==> config.mk <==
export PLATFORM = asap7
export DESIGN_NAME = regfile_arbiter
export DESIGN_NICKNAME = d
export VERILOG_FILES = /design/src/rtl/regfile_arbiter.sv
export SDC_FILE = /design/constraint.sdc
export NUM_CORES = 1
export LEC_CHECK = 0
export CAP_MARGIN = 15
export CORE_ASPECT_RATIO = 1.1
export CORE_UTILIZATION = 35
export CORNER = BC
export DETAILED_ROUTE_END_ITERATION = 8
export DONT_BUFFER_PORTS = 1
export GPL_TIMING_DRIVEN = 0
export HOLD_SLACK_MARGIN = 10.0
export PLACE_DENSITY = 0.58
export SLEW_MARGIN = 20
export SYNTH_ARGS = -nofsm -noshare
export SYNTH_HDL_FRONTEND = slang
export SYNTH_SLANG_ARGS = --single-unit
==> constraint.sdc <==
# times in ps, capacitances in fF
create_clock -name clk -period 200 [get_ports clk]
set_input_delay 10 -clock clk [delete_from_list [all_inputs] [get_ports clk]]
set_output_delay 10 -clock clk [all_outputs]
set_load 3 [all_outputs]
==> src/rtl/regfile_arbiter.sv <==
// regfile_arbiter: two-requester arbiter in front of a single-port register file.
// Each accepted request is latched in IDLE, issued to the register file for one
// cycle in ISSUE, and for reads the registered read data is captured in RDWAIT.
// Arbitration is round-robin by default; defining REGFILE_ARB_FIXED_PRIO_EN makes
// requester 0 always win and removes the last-grant pointer.
module regfile_arbiter #(
  parameter int unsigned ADDR_WIDTH = 3,
  parameter int unsigned DATA_WIDTH = 16
) (
  input  logic                  clk,
  input  logic                  rst,
  input  logic                  req0,
  input  logic                  req1,
  input  logic                  we0,
  input  logic                  we1,
  input  logic [ADDR_WIDTH-1:0] addr0,
  input  logic [ADDR_WIDTH-1:0] addr1,
  input  logic [DATA_WIDTH-1:0] wdata0,
  input  logic [DATA_WIDTH-1:0] wdata1,
  output logic                  gnt0,
  output logic                  gnt1,
  output logic                  rvalid0,
  output logic                  rvalid1,
  output logic [DATA_WIDTH-1:0] rdata0,
  output logic [DATA_WIDTH-1:0] rdata1,
  output logic                  rf_WrEn,
  output logic                  rf_RdEn,
  output logic [ADDR_WIDTH-1:0] rf_Address,
  output logic [DATA_WIDTH-1:0] rf_WrData,
  input  logic [DATA_WIDTH-1:0] rf_RdData
);

  typedef enum logic [1:0] {
    StIdle,
    StIssue,
    StRdWait
  } state_e;

  state_e                state_q, state_d;
  logic                  owner_q, owner_d;   // 0: requester 0, 1: requester 1
  logic                  we_q, we_d;
  logic [ADDR_WIDTH-1:0] addr_q, addr_d;
  logic [DATA_WIDTH-1:0] wdata_q, wdata_d;
  logic [DATA_WIDTH-1:0] rdata0_q, rdata0_d;
  logic [DATA_WIDTH-1:0] rdata1_q, rdata1_d;
  logic                  rvalid0_q, rvalid0_d;
  logic                  rvalid1_q, rvalid1_d;
  logic                  win1;               // requester 1 wins this IDLE cycle

`ifdef REGFILE_ARB_FIXED_PRIO_EN
  // Fixed priority: requester 1 wins only when requester 0 is idle.
  always_comb begin
    win1 = ~req0;
  end
`else
  logic last_q, last_d;  // requester granted most recently

  // Round-robin pick: on a tie the requester not granted last wins.
  always_comb begin
    win1 = req1 & (~req0 | ~last_q);
  end

  // Pointer moves only when a grant is actually issued.
  always_comb begin
    last_d = last_q;
    if (state_q == StIssue) begin
      last_d = owner_q;
    end
  end

  // Pointer register; reset to 1 so requester 0 wins the first tie.
  always_ff @(posedge clk) begin
    if (rst) begin
      last_q <= 1'b1;
    end else begin
      last_q <= last_d;
    end
  end
`endif

  // Next-state logic: latch winner in IDLE, issue, then capture read data.
  always_comb begin
    state_d   = state_q;
    owner_d   = owner_q;
    we_d      = we_q;
    addr_d    = addr_q;
    wdata_d   = wdata_q;
    rdata0_d  = rdata0_q;
    rdata1_d  = rdata1_q;
    rvalid0_d = 1'b0;
    rvalid1_d = 1'b0;
    case (state_q)
      StIdle: begin
        if (req0 | req1) begin
          owner_d = win1;
          we_d    = win1 ? we1 : we0;
          addr_d  = win1 ? addr1 : addr0;
          wdata_d = win1 ? wdata1 : wdata0;
          state_d = StIssue;
        end
      end
      StIssue: begin
        state_d = we_q ? StIdle : StRdWait;
      end
      StRdWait: begin
        // Register file data is valid in this cycle; only the owner's copy changes.
        if (owner_q) begin
          rdata1_d  = rf_RdData;
          rvalid1_d = 1'b1;
        end else begin
          rdata0_d  = rf_RdData;
          rvalid0_d = 1'b1;
        end
        state_d = StIdle;
      end
      default: begin
        state_d = StIdle;
      end
    endcase
  end

  // State and datapath registers with synchronous reset.
  always_ff @(posedge clk) begin
    if (rst) begin
      state_q   <= StIdle;
      owner_q   <= 1'b0;
      we_q      <= 1'b0;
      addr_q    <= '0;
      wdata_q   <= '0;
      rdata0_q  <= '0;
      rdata1_q  <= '0;
      rvalid0_q <= 1'b0;
      rvalid1_q <= 1'b0;
    end else begin
      state_q   <= state_d;
      owner_q   <= owner_d;
      we_q      <= we_d;
      addr_q    <= addr_d;
      wdata_q   <= wdata_d;
      rdata0_q  <= rdata0_d;
      rdata1_q  <= rdata1_d;
      rvalid0_q <= rvalid0_d;
      rvalid1_q <= rvalid1_d;
    end
  end

  // Grants and enables are decoded from ISSUE; address/data hold between issues.
  always_comb begin
    gnt0       = (state_q == StIssue) & ~owner_q;
    gnt1       = (state_q == StIssue) & owner_q;
    rf_WrEn    = (state_q == StIssue) & we_q;
    rf_RdEn    = (state_q == StIssue) & ~we_q;
    rf_Address = addr_q;
    rf_WrData  = wdata_q;
    rvalid0    = rvalid0_q;
    rvalid1    = rvalid1_q;
    rdata0     = rdata0_q;
    rdata1     = rdata1_q;
  end

endmodule
==> results of run 1 <==
## layout make-up
class | instances | area share [%]
Buffer | 22 | 3.528
Clock buffer | 16 | 2.944
Inverter | 57 | 4.562
Multi-Input combinational cell | 163 | 28.99
Sequential cell | 58 | 30.77
Tap cell | 78 | 4.138
Timing Repair Buffer | 189 | 25.07
## repair_timing
item | CTS | global route
endpoints found under the hold margin | 57 | 21
endpoints found under the setup margin | 0 | 0
hold buffers | 101 | 88
resized for setup | 0 | 0
## through the flow
step                      worst slack [ps]  hold WS, ps  util, %  std cells
after floorplan                      43.17        6.400        -        300
after global routing                 15.16        11.34    53.41        583
final                                20.00        12.32    53.41        583
after global placement               32.06        7.060    38.45        378
after detailed placement             32.58        7.006    38.45        378
after CTS                            21.09       -16.99    47.17        495
## tightest hold or removal path, stage by stage
cell,delay [ps]
BUFx2,10
BUFx2,11
BUFx2,13
BUFx2,16
NOR2x1,9
## worst max path at each step
stage / start / endpoint / slack [ps] / cells past startpoint
2_1_floorplan: state_q[0]$_SDFFE_PP0P_ / rdata1[10]$_SDFFE_PP0P_ / 43 / 6
3_3_place_gp: state_q[0]$_SDFFE_PP0P_ / rdata1[5]$_SDFFE_PP0P_ / 32 / 6
3_5_place_dp: state_q[0]$_SDFFE_PP0P_ / rdata1[4]$_SDFFE_PP0P_ / 33 / 6
4_1_cts: state_q[0]$_SDFFE_PP0P_ / rdata0[13]$_SDFFE_PP0P_ / 21 / 7
5_1_grt: state_q[0]$_SDFFE_PP0P_ / rdata0[1]$_SDFFE_PP0P_ / 15 / 7
6_report: state_q[0]$_SDFFE_PP0P_ / rdata1[3]$_SDFFE_PP0P_ / 20 / 7
## flip-flops by register name, indices dropped and copies added, names as in the netlist, 2 cells and up
register,flops
rdata0,16
rf_WrData,16
state_q,2
rf_Address,3
rdata1,16
## cells in the mapped netlist
master / number
AND2x2: 22
AND2x4: 1
AND3x1: 3
AO21x1: 21
AO32x1: 1
BUFx2: 11
BUFx3: 7
BUFx4f: 2
BUFx6f: 2
DFFHQNx1: 58
INVx1: 56
INVx2: 1
NAND2x1: 54
NOR2x1: 4
OA211x2: 52
OA21x2: 1
OAI21x1: 2
OR3x1: 2
## metal layers
layer  vias to the layer above  track usage [%]  share of wire, %
M7                           -                0                 0
M6                           0                0                 0
M5                           0            2.696               3.8
M4                          61            5.243                13
M3                         217            13.33                47
M2                        1755            15.02                37
M1                        1360                -                 -
## logic make-up (layout without fill, tap and decap cells)
logic type             count (synthesis)  after routing  synth area share [%]
AOI/OAI and AO/OA                     77             77                 22.40
buffers and inverters                 79            284                 11.92
DFF                                   58             58                 45.35
and+or+nand+nor                       86             86                 20.33
## report_power, final
part / internal, uW / switching [uW]
combinational: 168 / 132
sequential: 479 / 22.5
clock: 175 / 161
## placed cells by master (no fill, tap or decap), drive strengths merged
cell | synthesis | routed
OAI21 | 2 | 2
AO21 | 21 | 21
AO32 | 1 | 1
OA21 | 1 | 1
INV | 57 | 57
OA211 | 52 | 52
NOR2 | 4 | 4
DFFHQN | 58 | 58
BUF | 22 | 227
AND2 | 23 | 23
AND3 | 3 | 3
NAND2 | 54 | 54
OR3 | 2 | 2
==> results.json, run 1 <==
{
  "finalMaxSlewViolations": 0,
  "die_height_microns": 12.83,
  "critPathTopFamily": "buffers and inverters",
  "cts_buffer_depth": 2,
  "finalInstanceArea_sq_um": 54.97,
  "cpPeakStageDelay_ps": 48,
  "drc": 0,
  "grt_pass1_wl_mm": 1.406,
  "grt_pass1_vias": 3052,
  "numCtsBuffers": 9,
  "m2Wirelength_microns": 361,
  "fin_nets": 560,
  "fp.dieW_microns": 11.84,
  "fill_cells": 549,
  "areaGrowthSynthToFinish_pct": 47.38,
  "drive_above_1_share_pct": 60.20,
  "ys_seq_area_share_pct": 45.35,
  "synth_area_sq_um": 37.30,
  "crit_buf_inv": 4,
  "start_util_pct": 36.24,
  "rows": 39,
  "cts_tree": "done",
  "hpwl_microns": 625.7,
  "hold_viol": 0,
  "syn_nets": 360,
  "dieArea_sq_um": 151.9,
  "synth.area.top_cells": "DFFHQNx1 (45%), OA211x2 (16%), NAND2x1 (13%)",
  "hp-start": "rst",
  "fin_crit_sh_pct": 90.00,
  "diodes": 0,
  "worstPathCellList": "INVx2 -> OR3x1 -> BUFx3 -> BUFx4f -> NAND2x1 -> OA211x2 -> BUFx2",
  "period_minus_slack_ps": 180.0,
  "drtIter0Drc": 65,
  "vias": 3393,
  "total_power_uw": 1137,
  "postRouteAntennaNets": 0,
  "path_class": "flip-flop to flip-flop",
  "cts.sinks": 58,
  "status": "completed",
  "synth_cells": 300,
  "cellLeakagePower_uw": 0.03419,
  "vias_per_cell": 5.820,
  "yosysTopAreaCell": "DFFHQNx1",
  "regArea_sq_um": 16.91,
  "ys_warn_count": 1,
  "multi_input_area_sq_um": 15.94,
  "endpoint_kind": "flip-flop",
  "startpoint_type": "flip-flop",
  "grt_max_degree": 11,
  "rr_worst_depth": 7,
  "rrSetupSlack_ps": 20,
  "numPortBuffers": 0,
  "rsz0062_at_grt": "false",
  "cts-root-buf": "BUFx2",
  "hold_depth": 5,
  "r2r-end": "rdata1[3]$_SDFFE_PP0P_",
  "fmax_mhz": 5555,
  "skew_ps": 3.741,
  "reg2reg_from": "state_q[0]$_SDFFE_PP0P_",
  "placed_area_sq_um": 39.57,
  "cts_setup_buffers": 0,
  "vdd_drop_max_mv": 6.389,
  "wire_per_inst_microns": 1.684,
  "synth_top_cell_area_share_pct": 45.35,
  "clkTransAtPathRegs_ps": 23,
  "syn_avg_cell_area_sq_um": 0.1243,
  "ios": 117,
  "fin_tns_setup_ps": 0,
  "firstDrtPassIters": 3,
  "gp_congestion": 0.5306,
  "routed-wl-m3_microns": 457,
  "required_ps": 237,
  "power_density_nw_per_um2": 20690,
  "cp_max_fo": 10,
  "htree_levels": 3,
  "synth_seq_cells": 58,
  "worst_slew_pin_slew_ps": 44.84,
  "hold_end": "rvalid1$_SDFF_PP0_",
  "arrival_ps": 217,
  "hold_class": "input port to flip-flop",
  "maxCapViolations": 0,
  "track_usage_pct": 7.313,
  "finalSetupViolCount": 0,
  "m4WireLength_microns": 126,
  "slew_headroom_pct": 85.99,
  "drt_wl_total_microns": 982,
  "slowest_stage": "DFFHQNx1",
  "core_sq_um": 102.9,
  "synth_cell_types": 18,
  "clk_latency_ps": 44,
  "grt_overflow": 0
}
Note: power is estimated with default switching activity, not from simulation.
==> run 2, diff against run 1 <==
Settings changed: ABC_AREA set to 1, SETUP_SLACK_MARGIN set to 15.0.
==> run 2 against run 1 <==
- the run now ends with negative hold slack unresolved
- hold slack worse by 23 ps
- sequential share of layout area fell by 4.8 points
- synthesized cell count grew 25%
==> results.json, run 2 <==
{
  "status": "finished, violations left",
  "violations": "negative hold slack",
  "drt_wl_total_mm": 1.084,
  "grt_pass1_vias": 3328,
  "numCtsBuffers": 9,
  "endpoint_kind": "flip-flop",
  "dieArea_sq_um": 175.1,
  "power_switching_share_pct": 28.98,
  "drive_above_1_share_pct": 48.69,
  "maxCapViolations": 0,
  "core_sq_um": 123.5,
  "rr_worst_depth": 8,
  "final_cell_mix": "BUFx2 (223), INVx1 (78), NOR2x1 (78)",
  "m4WireLength_microns": 125,
  "hold_class": "input port to flip-flop",
  "grt_max_degree": 12,
  "cts_buffer_depth": 2,
  "track_usage_pct": 7.131,
  "layout_commonest_cell": "BUFx2",
  "pwr-share-clk_pct": 36.7,
  "numPortBuffers": 0,
  "required_ps": 239,
  "grt_pass1_wl_mm": 1.578,
  "hold_viol": 3,
  "startpoint_type": "flip-flop",
  "skew_ps": 2.295,
  "power_density_nw_per_um2": 21010,
  "gp_congestion": 0.5195,
  "rows": 43,
  "fin_crit_sh_pct": 88.34,
  "fp.dieW_microns": 12.71,
  "vias_per_cell": 5.305,
  "synthFlopType": "DFFHQNx1",
  "synth_cell_types": 18,
  "synth_cells": 376,
  "clkTransAtPathRegs_ps": 17,
  "pwr-share-seq_pct": 36.2,
  "arrival_ps": 215,
  "hpwl_microns": 694,
  "fin_tns_setup_ps": 0,
  "synth_top_cell_area_share_pct": 38.31,
  "synth.area.top_cells": "DFFHQNx1 (38%), NOR2x1 (15%), OAI21x1 (14%)",
  "m2Wirelength_microns": 387,
  "firstDrtPassIters": 2,
  "cts-root-buf": "BUFx4",
  "endpoint": "rdata1[8]$_SDFFE_PP0P_",
  "slew_headroom_pct": 83.45,
  "netlist_top_cells_count": "INVx1 (78), NOR2x1 (78), DFFHQNx1 (58)",
  "cp_max_fo": 10,
  "period_minus_slack_ps": 176.7,
  "cts.sinks": 58,
  "wire_per_inst_microns": 1.557,
  "reg2reg_from": "state_q[0]$_SDFFE_PP0P_",
  "timing.hold.ws_ps": -10.47,
  "areaGrowthSynthToFinish_pct": 47.46,
  "drtIter0Drc": 24,
  "worst_slew_pin_slew_ps": 52.95,
  "ys_warn_count": 1,
  "rrSetupSlack_ps": 23,
  "drc": 0,
  "fmax_mhz": 5660,
  "p_comb_share_pct": 27.1,
  "p_int_uw": 971.1,
  "syn_nets": 436,
  "routed-wl-m3_microns": 532,
  "ios": 117,
  "r2r-end": "rdata1[8]$_SDFFE_PP0P_",
  "clk_latency_ps": 45,
  "htree_levels": 3,
  "power.switching_uw": 396.4,
  "synth_area_sq_um": 44.15,
  "die_height_microns": 13.78,
  "cellLeakagePower_uw": 0.03859,
  "vias": 3692,
  "finalSetupViolCount": 0,
  "path_class": "flip-flop to flip-flop",
  "ys_seq_area_share_pct": 38.31,
  "crit_start": "state_q[0]$_SDFFE_PP0P_",
  "cts_setup_buffers": 0,
  "diodes": 0,
  "fin_nets": 665,
  "start_util_pct": 35.75,
  "synth_seq_cells": 58,
  "grt_overflow": 0,
  "vdd_drop_max_mv": 8.998,
  "finalMaxSlewViolations": 0,
  "async_flop_share_pct": 0,
  "hp-start": "wdata1[5]",
  "yosysTopAreaCell": "DFFHQNx1",
  "cts_tree": "done",
  "postRouteAntennaNets": 0,
  "rsz0062_at_grt": "false",
  "top_layer": "M5",
  "fill_cells": 641,
  "syn_avg_cell_area_sq_um": 0.1174,
  "final_util_pct": 52.71
}
## run 2: changes by cell type after synthesis, sizes merged, moves of 10 or more
cell and delta:
OAI21 +52, AO21 -20, INV +23, OA211 -52
AND2 +10, AOI21 +20, NAND2 -31, NOR2 +76
## run 2: worst min-delay path by stage
stage / endpoint / slack, ps / cells past startpoint
after global placement: rvalid0$_SDFF_PP0_ / 7 / 1
after detailed placement: rvalid0$_SDFF_PP0_ / 7 / 1
after global routing: rf_WrData[5]$_SDFFE_PP0P_ / -12 / 5
after CTS: rdata1[15]$_SDFFE_PP0P_ / -36 / 2
after floorplan: rvalid0$_SDFF_PP0_ / 6 / 1
final: rf_WrData[5]$_SDFFE_PP0P_ / -10 / 5
## run 2: layout make-up
type	instances	area (sq um)	area share, %
buffer	21	2.260	3.471
clock buffer	13	2.260	3.471
clock inverter	3	0.2479	0.3807
inverter	80	3.558	5.465
multi-input combinational	217	21.45	32.95
sequential	58	16.93	26.00
tap	86	2.508	3.852
timing repair buffer	218	15.89	24.41
## run 2: power by group through the flow
stage	registers, uW	clock network (uW)	logic [uW]
finish	495	501	371
global route	497	521	389
CTS	495	509	298
detailed placement	511	0	248
global placement	511	0	246
floorplan	509	0	228
## run 2: repair_timing
item | in CTS | in global routing
setup endpoints to repair | 0 | 7
gates resized for setup | 0 | 2
hold buffers | 101 | 117
endpoints found under the hold margin | 56 | 29
## run 2: logic make-up (layout without fill, tap and decap cells)
family                 count (synthesis)  count (layout)  synth area share [%]
AO/OA/AOI/OAI                         76              76                 19.98
buffers and inverters                101             335                 13.11
flip-flops                            58              58                 38.31
AND/OR/NAND/NOR                      141             141                 28.60
## run 2: through the flow
step	instance area [sq um]	cells	worst slack, ps	total power (uW)
2_1_floorplan	44.15	376	51.99	737.0
3_3_place_gp	46.66	462	40.93	756.6
3_5_place_dp	46.66	462	40.20	758.8
4_1_cts	56.53	579	21.79	1302
5_1_grt	65.10	696	16.85	1407
6_report	65.10	696	23.33	1368
## run 2: layer usage
metal	track usage, %	vias up
M1	-	1569
M2	13.78	1871
M3	14.13	203
M4	4.767	49
M5	2.303	0
M6	0	0
M7	0	-
## run 2: worst max-delay path: stages, from the launching register on
cell      delay, ps
DFFHQNx2         53
INVx3            14
NOR2x2           13
NAND2x2          15
BUFx3            27
OAI21x1           9
BUFx2            16
NOR2x1            6
BUFx2            13
